This design was run with modified .lib files in place of the original ASAP7 PDK's. Gate delays, capacitances and power were changed (see the excerpt below), so these are not the results of the original ASAP7. The PDK's .lef, .gds and wire RC files are unchanged.

File: config.mk
export PLATFORM = asap7
export DESIGN_NAME = game_state_sequencer
export DESIGN_NICKNAME = d
export VERILOG_FILES = /design/src/rtl/game_state_sequencer.sv
export SDC_FILE = /design/constraint.sdc
export NUM_CORES = 1
export LEC_CHECK = 0
export BUFFER_PORTS_ARGS = -buffer_cell BUFx4_ASAP7_75t_R
export CORE_MARGIN = 0.75
export CORE_UTILIZATION = 55
export CORNER = TC
export DETAILED_ROUTE_END_ITERATION = 8
export PLACE_DENSITY = 0.76
export SLEW_MARGIN = 15
export SYNTH_ARGS = -nofsm -noshare
export SYNTH_HDL_FRONTEND = slang
export SYNTH_SLANG_ARGS = --single-unit
export TC_NLDM_LIB_FILES = /design/modified/asap7sc7p5t_AO_RVT_TT_nldm_211120.lib /design/modified/asap7sc7p5t_INVBUF_RVT_TT_nldm_220122.lib /design/modified/asap7sc7p5t_OA_RVT_TT_nldm_211120.lib /design/modified/asap7sc7p5t_SIMPLE_RVT_TT_nldm_211120.lib /design/modified/asap7sc7p5t_SEQ_RVT_TT_nldm_220123.lib
export TNS_END_PERCENT = 10
File: constraint.sdc
# times in ps, capacitances in fF
create_clock -name clk_vga -period 950 [get_ports clk_vga]
set_input_delay 95 -clock clk_vga [delete_from_list [all_inputs] [get_ports clk_vga]]
set_output_delay 95 -clock clk_vga [all_outputs]
set_load 5 [all_outputs]
File: src/rtl/game_state_sequencer.sv
// game_state_sequencer: per-frame pong logic for the graphics pipeline.
// Each vga_vs falling edge starts a fixed update sequence on working copies:
// PADS -> BALL -> WALLS -> PADHIT -> SCORE -> COMMIT. The outputs are loaded
// only on the COMMIT cycle, so the raster never sees a half-updated frame.
// Optional build macro AI_PAD_EN: the right pad follows the ball instead of btn[3:2].
module game_state_sequencer #(
  parameter int unsigned SCREEN_WIDTH  = 640,
  parameter int unsigned SCREEN_HEIGHT = 480,
  parameter int unsigned PAD_HEIGHT    = 64,
  parameter int unsigned PAD_WIDTH     = 8,
  parameter int unsigned PAD_DISTANCE  = 16,
  parameter int unsigned PAD_SPEED     = 4,
  parameter int unsigned BALL_SPEED    = 2,
  parameter int unsigned BALL_RADIUS   = 4,
  parameter int unsigned WIN_SCORE     = 9
) (
  input  logic        clk_vga,
  input  logic        rst,
  input  logic        vga_vs,
  input  logic [3:0]  btn,
  input  logic        serve,
  output logic [11:0] pad_left,
  output logic [11:0] pad_right,
  output logic [11:0] ball_x,
  output logic [11:0] ball_y,
  output logic [3:0]  score_left,
  output logic [3:0]  score_right,
  output logic        game_over,
  output logic        busy
);

  localparam int unsigned CW   = 12;
  localparam int unsigned SW   = CW + 1;
  localparam int unsigned FACE = PAD_DISTANCE + PAD_WIDTH + BALL_RADIUS;

  typedef logic signed [SW-1:0] coord_t;

  localparam coord_t PAD_MIN  = SW'(PAD_HEIGHT / 2);
  localparam coord_t PAD_MAX  = SW'(SCREEN_HEIGHT - 1 - PAD_HEIGHT / 2);
  localparam coord_t CX       = SW'(SCREEN_WIDTH / 2);
  localparam coord_t CY       = SW'(SCREEN_HEIGHT / 2);
  localparam coord_t Y_MIN    = SW'(BALL_RADIUS);
  localparam coord_t Y_MAX    = SW'(SCREEN_HEIGHT - 1 - BALL_RADIUS);
  localparam coord_t FACE_L   = SW'(FACE);
  localparam coord_t FACE_R   = SW'(SCREEN_WIDTH - 1 - FACE);
  localparam coord_t MISS_L   = SW'(BALL_RADIUS);
  localparam coord_t MISS_R   = SW'(SCREEN_WIDTH - 1 - BALL_RADIUS);
  localparam coord_t HIT_SPAN = SW'(PAD_HEIGHT / 2 + BALL_RADIUS);
  localparam coord_t PSTEP    = SW'(PAD_SPEED);
  localparam coord_t BSTEP    = SW'(BALL_SPEED);
  localparam logic [3:0] WIN  = 4'(WIN_SCORE);

  typedef enum logic [2:0] {IDLE, PADS, BALL, WALLS, PADHIT, SCORE, COMMIT} state_t;

  state_t     state, state_d;
  logic       vs_prev, frame_start;
  coord_t     wl, wr, wx, wy, wl_d, wr_d, wx_d, wy_d;
  logic       dx_neg, dy_neg, launched, over;
  logic       dx_neg_d, dy_neg_d, launched_d, over_d;
  logic [3:0] sl, sr, sl_d, sr_d;
  logic       commit;
  logic       right_up, right_dn;

  // Pad step with clamping; both or neither button means no move.
  function automatic coord_t pad_move(input coord_t y, input logic up, input logic dn);
    coord_t t;
    t = y;
    if (up && !dn)      t = y - PSTEP;
    else if (dn && !up) t = y + PSTEP;
    if (t < PAD_MIN)      t = PAD_MIN;
    else if (t > PAD_MAX) t = PAD_MAX;
    return t;
  endfunction

  // True when the ball centre is vertically within the pad's reach.
  function automatic logic pad_reach(input coord_t a, input coord_t b);
    coord_t d;
    d = a - b;
    if (d[SW-1]) d = -d;
    return d < HIT_SPAN;
  endfunction

  assign frame_start = vs_prev & ~vga_vs;

`ifdef AI_PAD_EN
  coord_t ai_diff;
  logic   unused_btn;
  assign ai_diff    = wy - wr;
  assign right_up   = ai_diff < -PSTEP;
  assign right_dn   = ai_diff > PSTEP;
  assign unused_btn = ^btn[3:2];
`else
  assign right_up = btn[2];
  assign right_dn = btn[3];
`endif

  // State register.
  always_ff @(posedge clk_vga or negedge rst) begin
    if (!rst) state <= IDLE;
    else      state <= state_d;
  end

  // Next state and working-copy updates, one update step per state.
  always_comb begin
    state_d    = state;
    wl_d       = wl;
    wr_d       = wr;
    wx_d       = wx;
    wy_d       = wy;
    dx_neg_d   = dx_neg;
    dy_neg_d   = dy_neg;
    launched_d = launched;
    over_d     = over;
    sl_d       = sl;
    sr_d       = sr;
    commit     = 1'b0;
    if (serve && !over) launched_d = 1'b1;
    case (state)
      IDLE: if (frame_start && !over) state_d = PADS;
      PADS: begin
        state_d = BALL;
        wl_d    = pad_move(wl, btn[0], btn[1]);
        wr_d    = pad_move(wr, right_up, right_dn);
      end
      BALL: begin
        state_d = WALLS;
        if (launched) begin
          wx_d = dx_neg ? wx - BSTEP : wx + BSTEP;
          wy_d = dy_neg ? wy - BSTEP : wy + BSTEP;
        end else begin
          wx_d = CX;
          wy_d = CY;
        end
      end
      WALLS: begin
        state_d = PADHIT;
        if (wy <= Y_MIN) begin
          wy_d     = Y_MIN;
          dy_neg_d = 1'b0;
        end else if (wy >= Y_MAX) begin
          wy_d     = Y_MAX;
          dy_neg_d = 1'b1;
        end
      end
      PADHIT: begin
        state_d = SCORE;
        if (dx_neg && wx <= FACE_L && pad_reach(wy, wl)) begin
          wx_d     = FACE_L;
          dx_neg_d = 1'b0;
        end else if (!dx_neg && wx >= FACE_R && pad_reach(wy, wr)) begin
          wx_d     = FACE_R;
          dx_neg_d = 1'b1;
        end
      end
      SCORE: begin
        state_d = COMMIT;
        if (wx <= MISS_L) begin
          if (sr < WIN) sr_d = sr + 4'd1;
          wx_d       = CX;
          wy_d       = CY;
          launched_d = 1'b0;
          dx_neg_d   = 1'b1;
        end else if (wx >= MISS_R) begin
          if (sl < WIN) sl_d = sl + 4'd1;
          wx_d       = CX;
          wy_d       = CY;
          launched_d = 1'b0;
          dx_neg_d   = 1'b0;
        end
        over_d = (sl_d == WIN) || (sr_d == WIN);
      end
      COMMIT: begin
        state_d = IDLE;
        commit  = 1'b1;
      end
      default: state_d = IDLE;
    endcase
  end

  // Working copies and frame-edge history.
  always_ff @(posedge clk_vga or negedge rst) begin
    if (!rst) begin
      vs_prev  <= 1'b1;
      wl       <= CY;
      wr       <= CY;
      wx       <= CX;
      wy       <= CY;
      dx_neg   <= 1'b0;
      dy_neg   <= 1'b0;
      launched <= 1'b0;
      over     <= 1'b0;
      sl       <= 4'd0;
      sr       <= 4'd0;
    end else begin
      vs_prev  <= vga_vs;
      wl       <= wl_d;
      wr       <= wr_d;
      wx       <= wx_d;
      wy       <= wy_d;
      dx_neg   <= dx_neg_d;
      dy_neg   <= dy_neg_d;
      launched <= launched_d;
      over     <= over_d;
      sl       <= sl_d;
      sr       <= sr_d;
    end
  end

  // Published outputs: loaded together on COMMIT only.
  always_ff @(posedge clk_vga or negedge rst) begin
    if (!rst) begin
      pad_left    <= CW'(CY);
      pad_right   <= CW'(CY);
      ball_x      <= CW'(CX);
      ball_y      <= CW'(CY);
      score_left  <= 4'd0;
      score_right <= 4'd0;
      game_over   <= 1'b0;
      busy        <= 1'b0;
    end else begin
      busy <= (state_d != IDLE);
      if (commit) begin
        pad_left    <= CW'(wl);
        pad_right   <= CW'(wr);
        ball_x      <= CW'(wx);
        ball_y      <= CW'(wy);
        score_left  <= sl;
        score_right <= sr;
        game_over   <= over;
      end
    end
  end

endmodule
File: asap7_excerpts/config.mk
# Excerpt of asap7/config.mk
# The design's config.mk overrides what is set with ?=.
export DONT_USE_CELLS          = *x1p*_ASAP7* *xp*_ASAP7*
export DONT_USE_CELLS          += SDF* ICG*
export IO_PLACER_H             ?= M4
export IO_PLACER_V             ?= M5
export MIN_ROUTING_LAYER       ?= M2
export MIN_CLK_ROUTING_LAYER   ?= M4
export MAX_ROUTING_LAYER       ?= M7
File: asap7_excerpts/tech.lef
# Excerpt of asap7/lef/asap7_tech_1x_201209.lef
LAYER M2
  TYPE ROUTING ;
  DIRECTION HORIZONTAL ;
  WIDTH 0.018 ;
  PITCH 0.045 0.036 ;
END M2
LAYER M3
  TYPE ROUTING ;
  DIRECTION VERTICAL ;
  PITCH 0.036 ;
  WIDTH 0.018 ;
END M3
LAYER M4
  TYPE ROUTING ;
  DIRECTION HORIZONTAL ;
  PITCH 0.048 ;
  WIDTH 0.024 ;
END M4
LAYER M5
  TYPE ROUTING ;
  DIRECTION VERTICAL ;
  PITCH 0.048 ;
  WIDTH 0.024 ;
END M5
LAYER M6
  TYPE ROUTING ;
  DIRECTION HORIZONTAL ;
  PITCH 0.064 ;
  WIDTH 0.032 ;
END M6
LAYER M7
  TYPE ROUTING ;
  DIRECTION VERTICAL ;
  PITCH 0.064 ;
  WIDTH 0.032 ;
  TYPE ROUTING ;
  DIRECTION VERTICAL ;
END M7
# Excerpt of asap7/lef/asap7sc7p5t_28_R_1x_220121a.lef
SITE asap7sc7p5t
  CLASS CORE ;
  SIZE 0.054 BY 0.270 ;
END asap7sc7p5t
File: asap7_excerpts/setRC.tcl
# Excerpt of asap7/setRC.tcl
# kohm/um and fF/um, for estimates until the routed wires are extracted.
set_layer_rc -layer M2 -resistance 4.62311E-02 -capacitance 1.84542E-01
set_layer_rc -layer M3 -resistance 3.63251E-02 -capacitance 1.53955E-01
set_layer_rc -layer M4 -resistance 2.03083E-02 -capacitance 1.89434E-01
set_layer_rc -layer M5 -resistance 1.93005E-02 -capacitance 1.71593E-01
set_layer_rc -layer M6 -resistance 1.18619E-02 -capacitance 1.76146E-01
set_layer_rc -layer M7 -resistance 1.25311E-02 -capacitance 1.47030E-01
set_wire_rc -signal -resistance 3.23151E-02 -capacitance 1.73323E-01
set_wire_rc -clock -resistance 5.13971E-02 -capacitance 1.44549E-01
File: asap7_excerpts/modified/cells.lib
/* Modified .lib (not the original ASAP7 values) */
/* An excerpt, not the whole library; the values are the modified ones that the flow read. Cells:
   for some kinds of gate, the type with the most total area after synthesis (run 1). It also covers
   part of the worst setup path after layout (run 1). Delay tables are given for some arcs of that
   path, cut to the rows and columns near its slews and loads. Of an arc's conditions, only those
   that set its delay on the path are kept. Further tables are examples, with their first few index
   points only. All files have the units and conditions of the first. Everything else is left out.
   */
/* /design/modified/asap7sc7p5t_AO_RVT_TT_nldm_211120.lib (modified) */
library (asap7sc7p5t_AO_RVT_TT_nldm_211120) {
  delay_model : table_lookup;
  capacitive_load_unit (1,ff);
  leakage_power_unit : "1pW";
  time_unit : "1ps";
  voltage_unit : "1V";
  input_threshold_pct_fall : 50;
  input_threshold_pct_rise : 50;
  nom_voltage : 0.7;
  output_threshold_pct_fall : 50;
  output_threshold_pct_rise : 50;
  slew_lower_threshold_pct_fall : 10;
  slew_lower_threshold_pct_rise : 10;
  slew_upper_threshold_pct_fall : 90;
  slew_upper_threshold_pct_rise : 90;
  lu_table_template (delay_template_7x7_x1) {
    variable_1 : input_net_transition;
    variable_2 : total_output_net_capacitance;
  }
  power_lut_template (power_template_7x7_x1) {
    variable_1 : input_transition_time;
    variable_2 : total_output_net_capacitance;
  }
  cell (AO21x1_ASAP7_75t_R) {
    area : 0.08748;
    leakage_power () {
      value : 156.52;
    }
    pin (Y) {
      direction : output;
      function : "(A1 * A2) + (B)";
      internal_power () {
        related_pin : "B";
        when : "(!A1 * !A2)";
        rise_power (power_template_7x7_x1) {
          index_1 ("5, 10, 20");
          index_2 ("0.72, 1.44, 2.88");
          values ( \
            "0.0849005, 0.0883058, 0.0910938", \
            "0.0814061, 0.0846191, 0.0875095", \
            "0.0779822, 0.0806901, 0.0843377" \
          );
        }
      }
    }
    pin (A1) {
      direction : input;
      capacitance : 0.522663;
    }
    pin (A2) {
      direction : input;
      capacitance : 0.535819;
    }
    pin (B) {
      direction : input;
      capacitance : 0.536493;
    }
  }
  cell (AOI22x1_ASAP7_75t_R) {
    area : 0.1458;
    pin (Y) {
      direction : output;
      function : "(!A1 * !B1) + (!A1 * !B2) + (!A2 * !B1) + (!A2 * !B2)";
      timing () {
        related_pin : "B2";
        timing_sense : negative_unate;
        timing_type : combinational;
        when : "(!A1 * !A2 * B1)";
        cell_fall (delay_template_7x7_x1) {
          index_1 ("40, 80, 160");
          index_2 ("1.44, 2.88, 5.76");
          values ( \
            "23.858, 29.7932, 39.8497", \
            "31.2441, 39.34, 52.4", \
            "40.8603, 51.6049, 69.3123" \
          );
        }
      }
    }
    pin (A1) {
      direction : input;
      capacitance : 1.00697;
    }
    pin (A2) {
      direction : input;
      capacitance : 1.13314;
    }
    pin (B1) {
      direction : input;
      capacitance : 0.918808;
    }
    pin (B2) {
      direction : input;
      capacitance : 1.05407;
    }
  }
}
/* /design/modified/asap7sc7p5t_INVBUF_RVT_TT_nldm_220122.lib (modified) */
library (asap7sc7p5t_INVBUF_RVT_TT_nldm_211120) {
  lu_table_template (delay_template_7x7_x1) {
    variable_1 : input_net_transition;
    variable_2 : total_output_net_capacitance;
  }
  cell (BUFx2_ASAP7_75t_R) {
    area : 0.0729;
    leakage_power () {
      value : 215.553;
    }
    pin (Y) {
      direction : output;
      function : "A";
      timing () {
        related_pin : "A";
        timing_sense : positive_unate;
        timing_type : combinational;
        cell_rise (delay_template_7x7_x1) {
          index_1 ("5, 10");
          index_2 ("1.44, 2.88");
          values ( \
            "14.7396, 17.6254", \
            "16.2869, 19.112" \
          );
        }
      }
    }
    pin (A) {
      direction : input;
      capacitance : 0.566336;
    }
  }
  cell (INVx1_ASAP7_75t_R) {
    area : 0.04374;
    leakage_power () {
      value : 69.576;
    }
    pin (Y) {
      direction : output;
      function : "!A";
      timing () {
        related_pin : "A";
        timing_sense : negative_unate;
        timing_type : combinational;
        cell_fall (delay_template_7x7_x1) {
          index_1 ("80, 160");
          index_2 ("2.88, 5.76, 11.52, 23.04");
          values ( \
            "36.8482, 52.3282, 75.5202, 116.725", \
            "49.2457, 70.7384, 102.263, 149.285" \
          );
        }
      }
    }
    pin (A) {
      direction : input;
      capacitance : 0.52074;
    }
  }
}
/* /design/modified/asap7sc7p5t_OA_RVT_TT_nldm_211120.lib (modified) */
library (asap7sc7p5t_OA_RVT_TT_nldm_211120) {
  lu_table_template (delay_template_7x7_x1) {
    variable_1 : input_net_transition;
    variable_2 : total_output_net_capacitance;
  }
  power_lut_template (power_template_7x7_x1) {
    variable_1 : input_transition_time;
    variable_2 : total_output_net_capacitance;
  }
  cell (OA211x2_ASAP7_75t_R) {
    area : 0.11664;
    pin (Y) {
      direction : output;
      function : "(A1 * B * C) + (A2 * B * C)";
      timing () {
        related_pin : "A2";
        timing_sense : positive_unate;
        timing_type : combinational;
        cell_fall (delay_template_7x7_x1) {
          index_1 ("5, 10, 20");
          index_2 ("1.44, 2.88");
          values ( \
            "42.9186, 48.3184", \
            "44.7263, 50.11", \
            "48.6792, 54.0569" \
          );
        }
      }
    }
    pin (A1) {
      direction : input;
      capacitance : 0.473449;
    }
    pin (A2) {
      direction : input;
      capacitance : 0.501401;
    }
    pin (B) {
      direction : input;
      capacitance : 0.381998;
    }
    pin (C) {
      direction : input;
      capacitance : 0.39232;
    }
  }
  cell (OA21x2_ASAP7_75t_R) {
    area : 0.10206;
    leakage_power () {
      value : 245.394;
    }
    pin (Y) {
      direction : output;
      function : "(A1 * B) + (A2 * B)";
      internal_power () {
        related_pin : "B";
        when : "(!A1 * A2)";
        rise_power (power_template_7x7_x1) {
          index_1 ("5, 10");
          index_2 ("1.44, 2.88");
          values ( \
            "0.262597, 0.275287", \
            "0.256999, 0.269306" \
          );
        }
      }
    }
    pin (A1) {
      direction : input;
      capacitance : 0.538043;
    }
    pin (A2) {
      direction : input;
      capacitance : 0.567344;
    }
    pin (B) {
      direction : input;
      capacitance : 0.555474;
    }
  }
}
/* /design/modified/asap7sc7p5t_SIMPLE_RVT_TT_nldm_211120.lib (modified) */
library (asap7sc7p5t_SIMPLE_RVT_TT_nldm_211120) {
  lu_table_template (delay_template_7x7_x1) {
    variable_1 : input_net_transition;
    variable_2 : total_output_net_capacitance;
  }
  cell (AND2x2_ASAP7_75t_R) {
    area : 0.08748;
    pin (Y) {
      direction : output;
      function : "(A * B)";
      timing () {
        related_pin : "A";
        timing_sense : positive_unate;
        timing_type : combinational;
        cell_fall (delay_template_7x7_x1) {
          index_1 ("20, 40, 80");
          index_2 ("1.44, 2.88");
          values ( \
            "27.199, 30.5287", \
            "34.3044, 37.73", \
            "44.9503, 48.6286" \
          );
        }
      }
    }
    pin (A) {
      direction : input;
      capacitance : 0.386661;
    }
    pin (B) {
      direction : input;
      capacitance : 0.421058;
    }
  }
  cell (AND3x1_ASAP7_75t_R) {
    area : 0.08748;
    leakage_power () {
      value : 200.512;
    }
    pin (Y) {
      direction : output;
      function : "(A * B * C)";
    }
    pin (A) {
      direction : input;
      capacitance : 0.471804;
    }
    pin (B) {
      direction : input;
      capacitance : 0.442412;
    }
    pin (C) {
      direction : input;
      capacitance : 0.441832;
    }
  }
  cell (FAx1_ASAP7_75t_R) {
    area : 0.20412;
    pin (CON) {
      direction : output;
      function : "(!A * !B) + (!A * !CI) + (!B * !CI)";
      timing () {
        related_pin : "CI";
        timing_sense : negative_unate;
        timing_type : combinational;
        when : "(!A * B)";
        cell_rise (delay_template_7x7_x1) {
          index_1 ("20, 40");
          index_2 ("1.44, 2.88, 5.76");
          values ( \
            "28.1133, 39.1858, 61.2972", \
            "34.5164, 45.5941, 67.5658" \
          );
        }
      }
    }
    pin (SN) {
      direction : output;
      function : "(A * B * !CI) + (A * !B * CI) + (!A * B * CI) + (!A * !B * !CI)";
    }
    pin (A) {
      direction : input;
      capacitance : 1.47984;
    }
    pin (B) {
      direction : input;
      capacitance : 1.61734;
    }
    pin (CI) {
      direction : input;
      capacitance : 1.21051;
    }
  }
  cell (MAJx2_ASAP7_75t_R) {
    area : 0.13122;
    leakage_power () {
      value : 397.215;
    }
    pin (Y) {
      direction : output;
      function : "(A * B) + (A * C) + (B * C)";
    }
    pin (A) {
      direction : input;
      capacitance : 0.484071;
    }
    pin (B) {
      direction : input;
      capacitance : 0.913445;
    }
    pin (C) {
      direction : input;
      capacitance : 0.776798;
    }
  }
  cell (NAND2x1_ASAP7_75t_R) {
    area : 0.08748;
    leakage_power () {
      value : 242.686;
    }
    pin (Y) {
      direction : output;
      function : "(!A) + (!B)";
    }
    pin (A) {
      direction : input;
      capacitance : 0.762441;
    }
    pin (B) {
      direction : input;
      capacitance : 0.762555;
    }
  }
  cell (NAND3x1_ASAP7_75t_R) {
    area : 0.16038;
    pin (Y) {
      direction : output;
      function : "(!A) + (!B) + (!C)";
      timing () {
        related_pin : "C";
        timing_sense : negative_unate;
        timing_type : combinational;
        cell_rise (delay_template_7x7_x1) {
          index_1 ("10, 20");
          index_2 ("0.72, 1.44, 2.88");
          values ( \
            "18.7032, 22.3252, 29.2484", \
            "23.0269, 26.4879, 33.4969" \
          );
        }
      }
    }
    pin (A) {
      direction : input;
      capacitance : 0.996057;
    }
    pin (B) {
      direction : input;
      capacitance : 0.970454;
    }
    pin (C) {
      direction : input;
      capacitance : 0.93016;
    }
  }
  cell (NOR2x1_ASAP7_75t_R) {
    area : 0.08748;
    leakage_power () {
      value : 202.695;
    }
    pin (Y) {
      direction : output;
      function : "(!A * !B)";
      timing () {
        related_pin : "A";
        timing_sense : negative_unate;
        timing_type : combinational;
        cell_fall (delay_template_7x7_x1) {
          index_1 ("5, 10, 20");
          index_2 ("0.72, 1.44");
          values ( \
            "9.18799, 11.7418", \
            "10.8986, 13.4673", \
            "14.2074, 17.0839" \
          );
        }
      }
    }
    pin (A) {
      direction : input;
      capacitance : 0.911238;
    }
    pin (B) {
      direction : input;
      capacitance : 0.925634;
    }
  }
  cell (OR3x1_ASAP7_75t_R) {
    area : 0.08748;
    leakage_power () {
      value : 131.386;
    }
    pin (Y) {
      direction : output;
      function : "(A) + (B) + (C)";
      timing () {
        related_pin : "A";
        timing_sense : positive_unate;
        timing_type : combinational;
        cell_rise (delay_template_7x7_x1) {
          index_1 ("5, 10, 20");
          index_2 ("0.72, 1.44, 2.88");
          values ( \
            "11.309, 13.9102, 18.8536", \
            "12.7333, 15.3297, 20.2808", \
            "15.1771, 17.7797, 22.7363" \
          );
        }
      }
    }
    pin (A) {
      direction : input;
      capacitance : 0.431802;
    }
    pin (B) {
      direction : input;
      capacitance : 0.403735;
    }
    pin (C) {
      direction : input;
      capacitance : 0.403944;
    }
  }
  cell (TIEHIx1_ASAP7_75t_R) {
    area : 0.04374;
    leakage_power () {
      value : 2.36745;
    }
    pin (H) {
      direction : output;
      function : "1";
    }
  }
  cell (XNOR2x2_ASAP7_75t_R) {
    area : 0.16038;
    leakage_power () {
      value : 577.15;
    }
    pin (Y) {
      direction : output;
      function : "(A * B) + (!A * !B)";
      timing () {
        related_pin : "B";
        timing_sense : negative_unate;
        timing_type : combinational;
        when : "!A";
        cell_fall (delay_template_7x7_x1) {
          index_1 ("20, 40, 80");
          index_2 ("1.44, 2.88");
          values ( \
            "50.8568, 55.7044", \
            "56.0752, 60.9164", \
            "63.5622, 68.3684" \
          );
        }
      }
    }
    pin (A) {
      direction : input;
      capacitance : 1.06019;
    }
    pin (B) {
      direction : input;
      capacitance : 1.02498;
    }
  }
}
/* /design/modified/asap7sc7p5t_SEQ_RVT_TT_nldm_220123.lib (modified) */
library (asap7sc7p5t_SEQ_RVT_TT_nldm_220123) {
  lu_table_template (delay_template_7x7) {
    variable_1 : input_net_transition;
    variable_2 : total_output_net_capacitance;
  }
  power_lut_template (passive_power_template_7x1) {
    variable_1 : input_transition_time;
  }
  cell (DFFASRHQNx1_ASAP7_75t_R) {
    area : 0.37908;
    leakage_power () {
      value : 450.146;
    }
    pin (QN) {
      direction : output;
      function : "IQN";
      timing () {
        related_pin : "CLK";
        timing_sense : non_unate;
        timing_type : rising_edge;
        cell_rise (delay_template_7x7) {
          index_1 ("10, 20, 40");
          index_2 ("5.76, 11.52");
          values ( \
            "84.0719, 109.322", \
            "87.5649, 112.836", \
            "93.3661, 118.612" \
          );
        }
      }
    }
    pin (CLK) {
      direction : input;
      capacitance : 0.523076;
      internal_power () {
        when : "(!D * !RESETN * !SETN * !QN)";
        rise_power (passive_power_template_7x1) {
          index_1 ("5, 10");
          values ( \
            "0.242983, 0.240338" \
          );
        }
      }
    }
    pin (D) {
      direction : input;
      capacitance : 0.634697;
    }
    pin (RESETN) {
      direction : input;
      capacitance : 0.835963;
    }
    pin (SETN) {
      direction : input;
      capacitance : 1.21978;
    }
    ff (IQN,IQNN) {
      clear : "!SETN";
      clocked_on : "CLK";
      next_state : "!D";
      preset : "!RESETN";
    }
  }
}
# results with the modified .lib
# Yosys cells after proc, flatten, opt, wreduce, memory -nomap -nowiden
# Index checks and enable logic that the tools add are counted.
# op_classes
add_sub_neg,14
magnitude_cmp,14
eq_ne,11
n_mux,50
bitwise,2
reduce_logical,27
# ops
op,n
two-way mux 13 bit,27
one-hot mux 13 bit (3 select lines),2
< comparator 13 x 7 -> 1 bit (second input constant),4
two-way mux 4 bit,7
adder 13 x 3 -> 13 bit (second input constant),2
adder 13 x 4 -> 13 bit (second input constant),2
greater-or-equal comparator 13 x 11 -> 1 bit (second input constant),2
greater-than comparator 13 x 10 -> 1 bit (second input constant),2
less-or-equal comparator 13 x 4 -> 1 bit (second input constant),2
negation 13 bit,2
subtractor 13 bit,2
subtractor 13 x 3 -> 13 bit (second input constant),2
subtractor 13 x 4 -> 13 bit (second input constant),2
one-hot mux 3 bit (6 select lines),1
greater-or-equal comparator 13 x 10 -> 1 bit (second input constant),1
less-or-equal comparator 13 x 6 -> 1 bit (second input constant),1
two-way mux 1 bit,11
logical AND 1 bit,10
equality test 3 bit (second input constant),3
inequality test 3 bit (second input constant),3
AND reduction 3 bit,3
nonzero test 3 bit,3
adder 4 x 1 -> 4 bit (second input constant),2
equality test 4 bit (second input constant),2
other kinds (12),20
# word_totals
reg_bits,126
wordCells,138

# Longest topological paths before layout
# Gate-level depths: netlist (run 1).
# logic_depth
ltp_word,13
depth_mapped,19

# Least setup slack after synthesis (run 1)
# OpenSTA, ideal clock, no wires.
# synth_timing
path_type,flip-flop to flip-flop
from,reg wy[0]
to,reg wx[3]
arrival_ps,566.7
required_ps,928.4
path_slack_ps,361.7
path_stages_with_launch,19
synth_period_minus_slack_ps,588.3
path_cell_list,DFFASRHQNx1 -> NOR2x1 -> BUFx2 -> OR2x2 -> BUFx2 -> FAx1 -> XNOR2x2 -> XNOR2x2 -> AND2x2 -> NAND3x1 -> NOR2x1 -> AND3x1 -> OA211x2 -> NAND3x1 -> AOI211x1 -> OA21x2 -> BUFx3 -> OAI21x1 -> AO21x1
# synth_via
elab_chain_cells,9
elab_cells_between_ends,17
# synth_rtl
element,line,text
from (decl),57,"coord_t wl, wr, wx, wy, wl_d, wr_d, wx_d, wy_d;"
from (signal assigned),199,wy <= wy_d;
subtractor 13 bit,78,d = a - b;
negation 13 bit,79,if (d[SW-1]) d = -d;
two-way mux 13 bit,79,
two-way mux 13 bit,147,"if (dx_neg && wx <= FACE_L && pad_reach(wy, wl)) begin"
two-way mux 13 bit,118,case (state)
< comparator 13 x 7 -> 1 bit,80,return d < HIT_SPAN;
logical AND 1 bit,150,"end else if (!dx_neg && wx >= FACE_R && pad_reach(wy, wr)) begin"
inequality test 3 bit (no source line),n/a,
AND reduction 3 bit (no source line),n/a,
to (signal assigned),198,wx <= wx_d;
to (decl),57,
# Several ways; a longest one is shown, not always the timed one. The select of a mux whose other input is x is not followed.
# A chain may end at the register's enable or synchronous reset.

# Final worst setup path (run 1)
# layout_timing
from,reg wy[3]
to,reg wx[0]
# The elaborated chain is that of the path after synthesis.

# Cells and area after synthesis (run 1), for the excerpt's cell types
# synth_cell_usage
cell_type,n,area_um2
DFFASRHQNx1,108,40.941
AO21x1,124,10.848
OA21x2,81,8.267
XNOR2x2,44,7.057
INVx1,134,5.861
AND3x1,49,4.287
OR3x1,47,4.112
BUFx2,55,4.010
NAND2x1,36,3.149
AND2x2,34,2.974
NOR2x1,23,2.012
OA211x2,15,1.750
AOI22x1,8,1.166
MAJx2,8,1.050
FAx1,4,0.816
NAND3x1,2,0.321
TIEHIx1,1,0.044
other types (25),172,20.951
all cells,945,119.614

# Cell delays on the worst setup path of the routed design (run 1)
# Extracted parasitics: loads include the wires, and delays are computed at the effective capacitance, not at the whole load.
# layout_launch
path_type,flip-flop to flip-flop
launch_clk_at_ps,59.8
# layout_path_arcs
cell_type,arc,edges,wire_delay_in_ps,input_transition_ps,load_cap_fF,arc_delay_ps
DFFASRHQNx1,CLK -> QN,rise -> rise,0.0,32.5,11.44,115.5
INVx1,A -> Y,rise -> fall,1.5,119.2,6.85,66.1
AOI22x1,B2 -> Y,fall -> rise,0.4,81.5,1.66,34.3
AOI22x1,B2 -> Y,rise -> fall,0.1,40.4,1.48,24.1
FAx1,CI -> CON,fall -> rise,0.2,35.4,2.34,39.8
XNOR2x2,B -> Y,rise -> fall,0.3,67.6,1.02,59.8
XNOR2x2,B -> Y,fall -> rise,0.1,14.9,1.49,41.6
NOR2x1,A -> Y,rise -> fall,0.0,19.4,1.22,16.0
AND3x1,C -> Y,fall -> fall,0.1,16.8,0.73,20.8
OA211x2,A2 -> Y,fall -> fall,0.1,9.0,0.98,42.6
NAND3x1,C -> Y,fall -> rise,0.1,19.6,0.90,23.7
AOI211x1,A2 -> Y,rise -> fall,0.1,25.4,3.32,40.5
OA21x2,A2 -> Y,fall -> fall,0.8,60.2,11.00,77.1
AND2x2,A -> Y,fall -> fall,0.7,63.0,0.78,38.8
OA21x2,A2 -> Y,fall -> fall,0.1,12.2,0.70,32.7
# layout_capture
arrival_ps,737.9
required_ps,1008.1
path_slack_ps,270.2

# results with the modified .lib
==> metrics, run 1 <==
crit-path cells=INVx1 -> AOI22x1 -> AOI22x1 -> FAx1 -> XNOR2x2 -> XNOR2x2 -> NOR2x1 -> AND3x1 -> OA211x2 -> NAND3x1 -> AOI211x1 -> OA21x2 -> AND2x2 -> OA21x2; RSZ-0062 raised after global routing=no; Period minus WS final=679.8 ps; Initial Utilization=55.85%; Synth area leader=DFFASRHQNx1; PD cells=9591 mW/mm2; area share of the largest cell type after synthesis=34.23%; number of H-tree levels=3; Slew HR=31.24%; wire per inst=roughly 2.2 um; clk_skew=8.160 ps; vias in the first global route=8036; # hold bufs at CTS=0; most frequent cells in the layout=INVx1, AO21x1, DFFASRHQNx1, TIEHIx1, OA21x2; LEAKAGE=155.8 nW; Post-synth ARST share=100.0%; most common cell after layout, fill and taps aside=INVx1; Synth Cell Area=around 120 um2; root cell of the clock tree=BUFx4; CP top delay family=compound AO/OA/AOI/OAI gates; grt peak-use layer=M2; Synth area leaders=DFFASRHQNx1, AO21x1, OA21x2, XNOR2x2, INVx1; Reg clk slew, reported paths=32 ps; Unique masters post-synth=42; DR vias/cell=7.812; critical path data arrival time=roughly 740 ps; post-route setup TNS=0 ps; number of antenna repair diodes=0; status=finished, final reports clean; Starting DRT DRC Count=248; # resized after CTS=0; top_reg_cell synth=DFFASRHQNx1; Final Setup Violations=0; Clock Sinks=108; pre-CTS setup slack=between 200 and 300 ps; Max Clk Rate=between 1000 and 1500 MHz; Post-Syn Area per Cell=around 0.13 um2; GR Util M2=30.26%; CTS Buf Count=9; I/O Pins=66; yosys warns=1; Worst Path Required=between 1000 and 1500 ps; GR M4 Demand/Resource=1.784%; Setup Buffers After CTS=0; GRT overflow=0; Post-route DRC=0; CORE AREA=214.2 um2; DIE WIDTH=between 15 and 20 um; Worst-Skew Late Latency=~64 ps; Crit Path Max Fanout=15; 1st-pass router iterations=4; Final ANT Viol Nets=0; chip height=roughly 16 um; Final Cycle Share=71.56%; final-report hold violation count=0; maximum vdd drop=~0.0028 V; Max-Cap Viols=0; FF+latch count, synth=108; CTS tree=done; slowest cell on the critical path=DFFASRHQNx1; Hold Crit Class=primary input to flip-flop; post-DP HPWL=1943 um; largest net degree at the start of global routing=65; IO buf count=59; worst-case clock buffer depth=2; Worst path max stage delay=116 ps; Syn Inst Count=945; Final Hold Slack=33.20 ps; share of cells above drive strength 1=27.34%; DR vias=9273; global-route wire length before repair=4134 um; Crit Path Class=flip-flop to flip-flop; GRT Util Overall=12.06%; WP buf/inv=1; M3 usage=24.58%; FP Rows=54; Area Growth Syn to Fin=11.49%; Setup crit start kind=flip-flop; total length of routed wires=2604 um; die area=264.0 um2; setup ws final=270.2 ps; Pins Over Slew Limit=0; Least-Margin Pin Slew=220.0 ps; CP endpoint kind=flip-flop; final RePlAce weighted congestion=0.6094; register area share after synthesis=34.23%; fin nets=1086
## layout make-up
type | count | area [um2]
clock inverters | 6 | 2.158
fillers | 1190 | 80.79
well taps | 108 | 3.149
repair buffers | 63 | 6.371
multi-input cells | 643 | 68.48
tie cells | 114 | 4.986
clock buffers | 10 | 1.356
inverters | 135 | 5.919
flip-flops and latches | 108 | 40.94
## stage by stage
stage          cells  instance area, um2  utilization (%)  total power, mW
6_report        1187               133.4            62.28            1.279
2_1_floorplan   1057               124.5                -            1.050
5_1_grt         1187               133.4            62.28            1.321
3_5_place_dp    1171               129.8            60.63            1.174
4_1_cts         1187               133.4            62.28            1.274
3_3_place_gp    1171               129.8            60.63            1.168
## worst register-to-register path: cells and delay by family (launching register included)
family / cells / stage delay, ps
AND/OR/NAND/NOR: 4 / 100
XOR/XNOR: 2 / 102
AO/OA/AOI/OAI: 6 / 253
adder cells (fa/ha/maj): 1 / 40
buffers and inverters: 1 / 68
flip-flops: 1 / 116
## where the power goes
group	leakage (nW)	switching [mW]	internal, mW
Clock	4.86	0.0598	0.0421
Combinational	121	0.400	0.502
Sequential	29.8	0.0792	0.196
## registers in the layout, indices dropped and copies added (netlist names)
register     count
ball_x          12
ball_y          12
busy             1
dx_neg           1
dy_neg           1
game_over        1
launched         1
over             1
pad_left         8
pad_right        8
score_left       4
score_right      4
sl               4
sr               4
state            3
vs_prev          1
wl               8
wr               8
wx              13
wy              13
## routing by layer
layer | vias up | wire (um)
M5 | 0 | 41
M1 | 3394 | -
M2 | 5159 | 975
M6 | 0 | 0
M7 | - | 0
M3 | 666 | 1298
M4 | 54 | 289
## logic make-up after synthesis
logic type,count (synthesis),share of synthesized area (%)
DFF,108,34.23
xor gates and xnor gates,58,7.801
adders and majority gates,12,1.560
and+or+nand+nor,261,20.23
buffers and inverters,192,8.447
other,2,0.07314
AOI/OAI and AO/OA,312,27.66
## Yosys cell counts, types with 20 or more instances
library cell and number:
AO21x1 124, NAND2x1 36, OR3x1 47, BUFx2 55
OAI21x1 25, NOR2x1 23, INVx1 134, AND3x1 49
AND4x1 22, AOI21x1 20, XNOR2x2 44, AND2x2 34
DFFASRHQNx1 108, OA21x2 81
## worst paths after layout
check | start | endpoint | cells past startpoint | slack, ps
worst max register to register | wy[3]$_DFFE_PN0P_ | wx[0]$_DFFE_PN0P_ | 14 | 270
worst max-delay path | wy[3]$_DFFE_PN0P_ | wx[0]$_DFFE_PN0P_ | 14 | 270
worst min-delay path | vga_vs | vs_prev$_DFF_PN1_ | 1 | 33
max in group asynchronous | rst | ball_x[8]$_DFFE_PN1P_ | 2 | 702
worst min register to register | score_right[2]$_DFFE_PN0P_ | score_right[2]$_DFFE_PN0P_ | 1 | 59
min in group asynchronous | rst | wl[3]$_DFFE_PN0P_ | 1 | 46
Power figures use the tool's default switching activity.
==> run 2: changes to the inputs <==
Settings changed: PLACE_DENSITY 0.76 to 0.78.
Clock period 950 ps to 590 ps, I/O delays scaled along.
# results with the modified .lib
==> metrics, run 2 (synthesized netlist as in run 1, its figures left out) <==
CP endpoint kind=flip-flop; post-route setup TNS=0 ps; r2r setup slk=12 ps; Setup crit start kind=flip-flop; Least-Margin Pin Slew=204.7 ps; FP Rows=54; HP Start=vga_vs; reg-to-reg startpoint=wy[4]$_DFFE_PN1P_; Area Growth Syn to Fin=14.08%; 1st-pass router iterations=5; wire per inst=2.196 um; die area=approximately 260 um2; Sw Share=42.18%; combinational share of power=74.1%; number of antenna repair diodes=0; Largest regs=wx: 13 flops, wy: 13 flops; DR vias=9474; Initial Utilization=55.85%; fin nets=1121; root cell of the clock tree=BUFx4; maximum vdd drop=0.004521 V; share of cells above drive strength 1=slightly below 30%; Worst Path Required=634 ps; setup ws final=11.96 ps; Worst-Skew Late Latency=63 ps; Hold Crit Class=primary input to flip-flop; global-route wire length before repair=4253 um; Final Setup Violations=0; Clock Sinks=around 110; Endpoint, Worst Hold=vs_prev$_DFF_PN1_; Net Switching=0.8862 mW; CORE AREA=approximately 210 um2; Crit Path Class=flip-flop to flip-flop; total length of routed wires=2684 um; clk_skew=roughly 6.8 ps; pre-CTS setup slack=6.594 ps; final RePlAce weighted congestion=0.6006; GRT Util Overall=12.45%; worst-case clock buffer depth=2; Final ANT Viol Nets=0; most common cell after layout, fill and taps aside=INVx1; Slew HR=36.05%; Max Clk Rate=1730 MHz; chip height=16.25 um; Final Cycle Share=97.97%; most frequent cells in the layout=INVx1, AO21x1, DFFASRHQNx1, TIEHIx1, OA21x2; largest net degree at the start of global routing=74; Reg-to-Reg End=wx[12]$_DFFE_PN0P_; M4 wire len=342 um; post-DP HPWL=~2000 um; Pint=1.215 mW; PD cells=15400 mW/mm2; Pins Over Slew Limit=0; clock share of power=7.1%; Reg clk slew, reported paths=35 ps; final-report hold violation count=0; GRT overflow=0; critical path data arrival time=622 ps; CTS Buf Count=9; number of H-tree levels=3; M2 wire length=approximately 970 um; Starting DRT DRC Count=around 260; cells on worst reg2reg path=13; share of total power in sequential cells=18.8%; I/O Pins=between 60 and 70; vias in the first global route=8228; Hold Path Stages=2; power after layout=2.101 mW; DR WL M3=1324 um; post-route core utilization=63.72%; Period minus WS final=578.0 ps; RSZ-0062 raised after global routing=no; Final Hold Slack=roughly 10 ps; DR vias/cell=7.753; Max-Cap Viols=0; Post-route DRC=0; status=finished, final reports clean; IO buf count=59; CTS tree=done; DIE WIDTH=16.25 um; LEAKAGE=162.5 nW; Crit Path Max Fanout=8
[run 2: cell types whose count changed in the layout (fill, tap and decap cells not counted)]
cell	previous run	this run
AO21x1	124	123
AO21x2	1	2
BUFx2	0	1
BUFx24	1	0
BUFx3	4	37
BUFx6f	0	1
CKINVDCx10	2	0
CKINVDCx11	1	2
CKINVDCx14	1	2
CKINVDCx5p33	1	2
[run 2: cell type report]
| cell class | count | area, um2 |
|---|---|---|
| inverter | 135 | 5.919 |
| tap | 108 | 3.149 |
| timing repair buffer | 98 | 9.477 |
| clock inverter | 7 | 2.566 |
| multi-input combinational | 643 | 68.50 |
| tie | 114 | 4.986 |
| clock buffer | 9 | 0.9185 |
| sequential | 108 | 40.94 |
| fill | 1184 | 77.70 |
[run 2: how the worst max path moves through the flow]
| stage | startpoint | endpoint | slack (ps) | cells past startpoint |
|---|---|---|---|---|
| detailed placement | wy[2]$_DFFE_PN0P_ | wx[0]$_DFFE_PN0P_ | 7 | 14 |
| global placement | wy[2]$_DFFE_PN0P_ | wx[0]$_DFFE_PN0P_ | 12 | 14 |
| CTS | wy[4]$_DFFE_PN1P_ | wx[0]$_DFFE_PN0P_ | 0.7 | 12 |
| floorplan | wy[0]$_DFFE_PN0P_ | wx[3]$_DFFE_PN0P_ | 2 | 18 |
| finish | wy[4]$_DFFE_PN1P_ | wx[12]$_DFFE_PN0P_ | 12 | 13 |
| global route | wy[2]$_DFFE_PN0P_ | wx[8]$_DFFE_PN1P_ | 0.4 | 15 |
[run 2: repair_timing]
item	in CTS	in global routing
endpoints found under the hold margin	1	0
endpoints found under the setup margin	0	11
hold buffers	1	0
resized for setup	0	1
setup buffers	0	2
[run 2: stage by stage]
step                      std cells  cell area (um2)
after floorplan                1057            124.5
after global placement         1203            132.7
after detailed placement       1203            132.7
after CTS                      1220            136.3
after global routing           1222            136.5
final                          1222            136.5
[run 2: per-layer routing]
layer	share of wire [%]	GRT usage, %	vias up
M3	49	24.84	778
M4	13	2.129	51
M7	0	0	-
M5	1.6	2.261	0
M2	36	31.61	5181
M6	0	0	0
M1	-	-	3464
[run 2: power groups by stage]
stage | logic (mW) | clock network [mW] | registers (mW)
after detailed placement | 1.54 | 0 | 0.400
final | 1.56 | 0.150 | 0.394
after floorplan | 1.30 | 0 | 0.387
after CTS | 1.54 | 0.149 | 0.393
after global routing | 1.61 | 0.156 | 0.401
after global placement | 1.53 | 0 | 0.398
[run 2: worst max-delay path, stage by stage, from the launching register on]
cell and delay [ps]:
DFFASRHQNx1 87, XNOR2x2 62, OA211x2 51, OA21x2 29, OR4x1 36, AO21x1 32, OR5x1 52, AND5x1 30
AO32x1 38, AO21x2 36, OA21x2 38, BUFx3 24, OAI21x1 14, AO21x1 29
==> run 3: changes to the inputs <==
Settings changed: CTS_BUF_LIST set to BUFx16f_ASAP7_75t_R, PLACE_DENSITY 0.78 to 0.75.
# results with the modified .lib
==> metrics, run 3 (synthesized netlist as in run 1, its figures left out) <==
Largest regs=wx: 13 flops, wy: 13 flops; Placed Cells incl. Taps=around 1.2k; Reg clk slew, reported paths=15 ps; Crit Path Max Fanout=10; Worst path max stage delay=around 70 ps; total length of routed wires=~2700 um; final-report hold violation count=0; M2 wire length=between 900 and 1000 um; post-route core utilization=64.41%; most common cell after layout, fill and taps aside=INVx1; final cell count without fillers=1221; power after layout=2.217 mW; Design Area, Final=137.9 um2; filler cell count=1175; PD cells=about 16000 mW/mm2; WP buf/inv=1; area of the multi-input gates=~70 um2; fin nets=1120; I/O Pins=66; Worst-Skew Late Latency=48 ps; GRT overflow=0; GRT Util Overall=12.27%; worst-case clock buffer depth=2; # hold bufs at CTS=0; Clock Sinks=108; vias in the first global route=8143; 1st-pass router iterations=4; clk_skew=9.146 ps; CP endpoint kind=flip-flop; maximum vdd drop=0.004650 V; DR WL M3=1324 um; CTS tree=done; critical path data arrival time=596 ps; CTS Buf Count=9; Least-Margin Pin Slew=roughly 240 ps; Slew HR=23.71%; Initial Utilization=55.85%; slowest cell on the critical path=DFFASRHQNx1; Final Cycle Share=97.20%; Hold Crit Class=primary input to flip-flop; M4 wire len=301 um; DIE WIDTH=16.25 um; DR vias/cell=7.740; crit-path cells=XNOR2x1 -> OA211x2 -> OA21x2 -> OR4x1 -> AO21x1 -> OR5x1 -> AND5x1 -> AO32x1 -> AO21x1 -> OA21x2 -> BUFx6f -> OAI21x1 -> AO21x1; CP top delay family=compound AO/OA/AOI/OAI gates; root cell of the clock tree=BUFx16f; Area Growth Syn to Fin=15.31%; share of cells above drive strength 1=between 20 and 30%; Final Setup Violations=0; most used cell, CP=AO21x1; post-DP HPWL=2024 um; chip height=16.25 um; Period minus WS final=573.5 ps; DR vias=9450; number of antenna repair diodes=0; Starting DRT DRC Count=between 200 and 250; IO buf count=59; placed inst area=132.8 um2; largest net degree at the start of global routing=79; Worst Path Required=around 600 ps; RSZ-0062 raised after global routing=no; post-route setup TNS=0 ps; Max Clk Rate=1744 MHz; global-route wire length before repair=about 4200 um; FP Rows=54; wire per inst=2.175 um; die area=264.0 um2; status=finished, final reports clean; Max-Cap Viols=0; Crit Path Class=flip-flop to flip-flop; Setup crit start kind=flip-flop; LEAKAGE=about 170 nW; Final ANT Viol Nets=0; Register Area=40.94 um2; number of H-tree levels=3; Pins Over Slew Limit=0; CORE AREA=214.2 um2; most frequent cells in the layout=INVx1, AO21x1, DFFASRHQNx1, TIEHIx1, OA21x2; Post-route DRC=0; final RePlAce weighted congestion=0.5997
[run 3: cell types whose count changed in the layout (fill, tap and decap cells not counted), moves of 2 or more]
cell	before	now
INVx13	0	2
CKINVDCx14	2	0
BUFx16f	0	10
BUFx4	68	59
[run 3: per-layer routing]
metal	track usage, %	part of all wire [%]	up-vias
M2	30.73	37	5191
M1	-	-	3464
M7	0	0	-
M3	24.93	50	744
M6	0	0	0
M5	1.824	1.5	0
M4	2.399	11	51
[run 3: report_power, final]
| group | total, mW | internal (mW) | switching, mW |
|---|---|---|---|
| registers | 0.391 | 0.318 | 0.0732 |
| clock network | 0.264 | 0.157 | 0.108 |
| logic | 1.56 | 0.851 | 0.711 |
[run 3: metrics by stage]
| step | hold WS (ps) | setup slack [ps] |
|---|---|---|
| after floorplan | 31.27 | 1.715 |
| after global placement | 60.82 | 12.69 |
| after detailed placement | 61.38 | 7.477 |
| after CTS | 21.29 | 2.826 |
| after global routing | 20.17 | 1.164 |
| final | 19.91 | 16.52 |
[run 3: cell type report]
cell class	instances	share of cell area, %
clock inverter	6	1.290
inverter	135	4.292
timing repair buffer	97	6.860
tie	114	3.615
sequential	108	29.68
clock buffer	10	2.326
multi-input combinational	643	49.65
tap	108	2.283
[run 3: final timing paths]
kind / cells past startpoint / slack (ps) / end / startpoint
max in group asynchronous: 2 / 419 / wx[6]$_DFFE_PN1P_ / rst
worst max register to register: 13 / 17 / wx[3]$_DFFE_PN0P_ / wy[5]$_DFFE_PN1P_
worst min register to register: 1 / 60 / score_right[2]$_DFFE_PN0P_ / score_right[2]$_DFFE_PN0P_
min in group asynchronous: 1 / 27 / wr[3]$_DFFE_PN0P_ / rst
worst max-delay path: 13 / 17 / wx[3]$_DFFE_PN0P_ / wy[5]$_DFFE_PN1P_
worst min-delay path: 1 / 20 / vs_prev$_DFF_PN1_ / vga_vs
[run 3: repair_timing]
action | CTS | global route
endpoints found under the setup margin | 0 | 10
gates resized for setup | 0 | 0
setup buffers | 0 | 1
endpoints found under the hold margin | 0 | 0
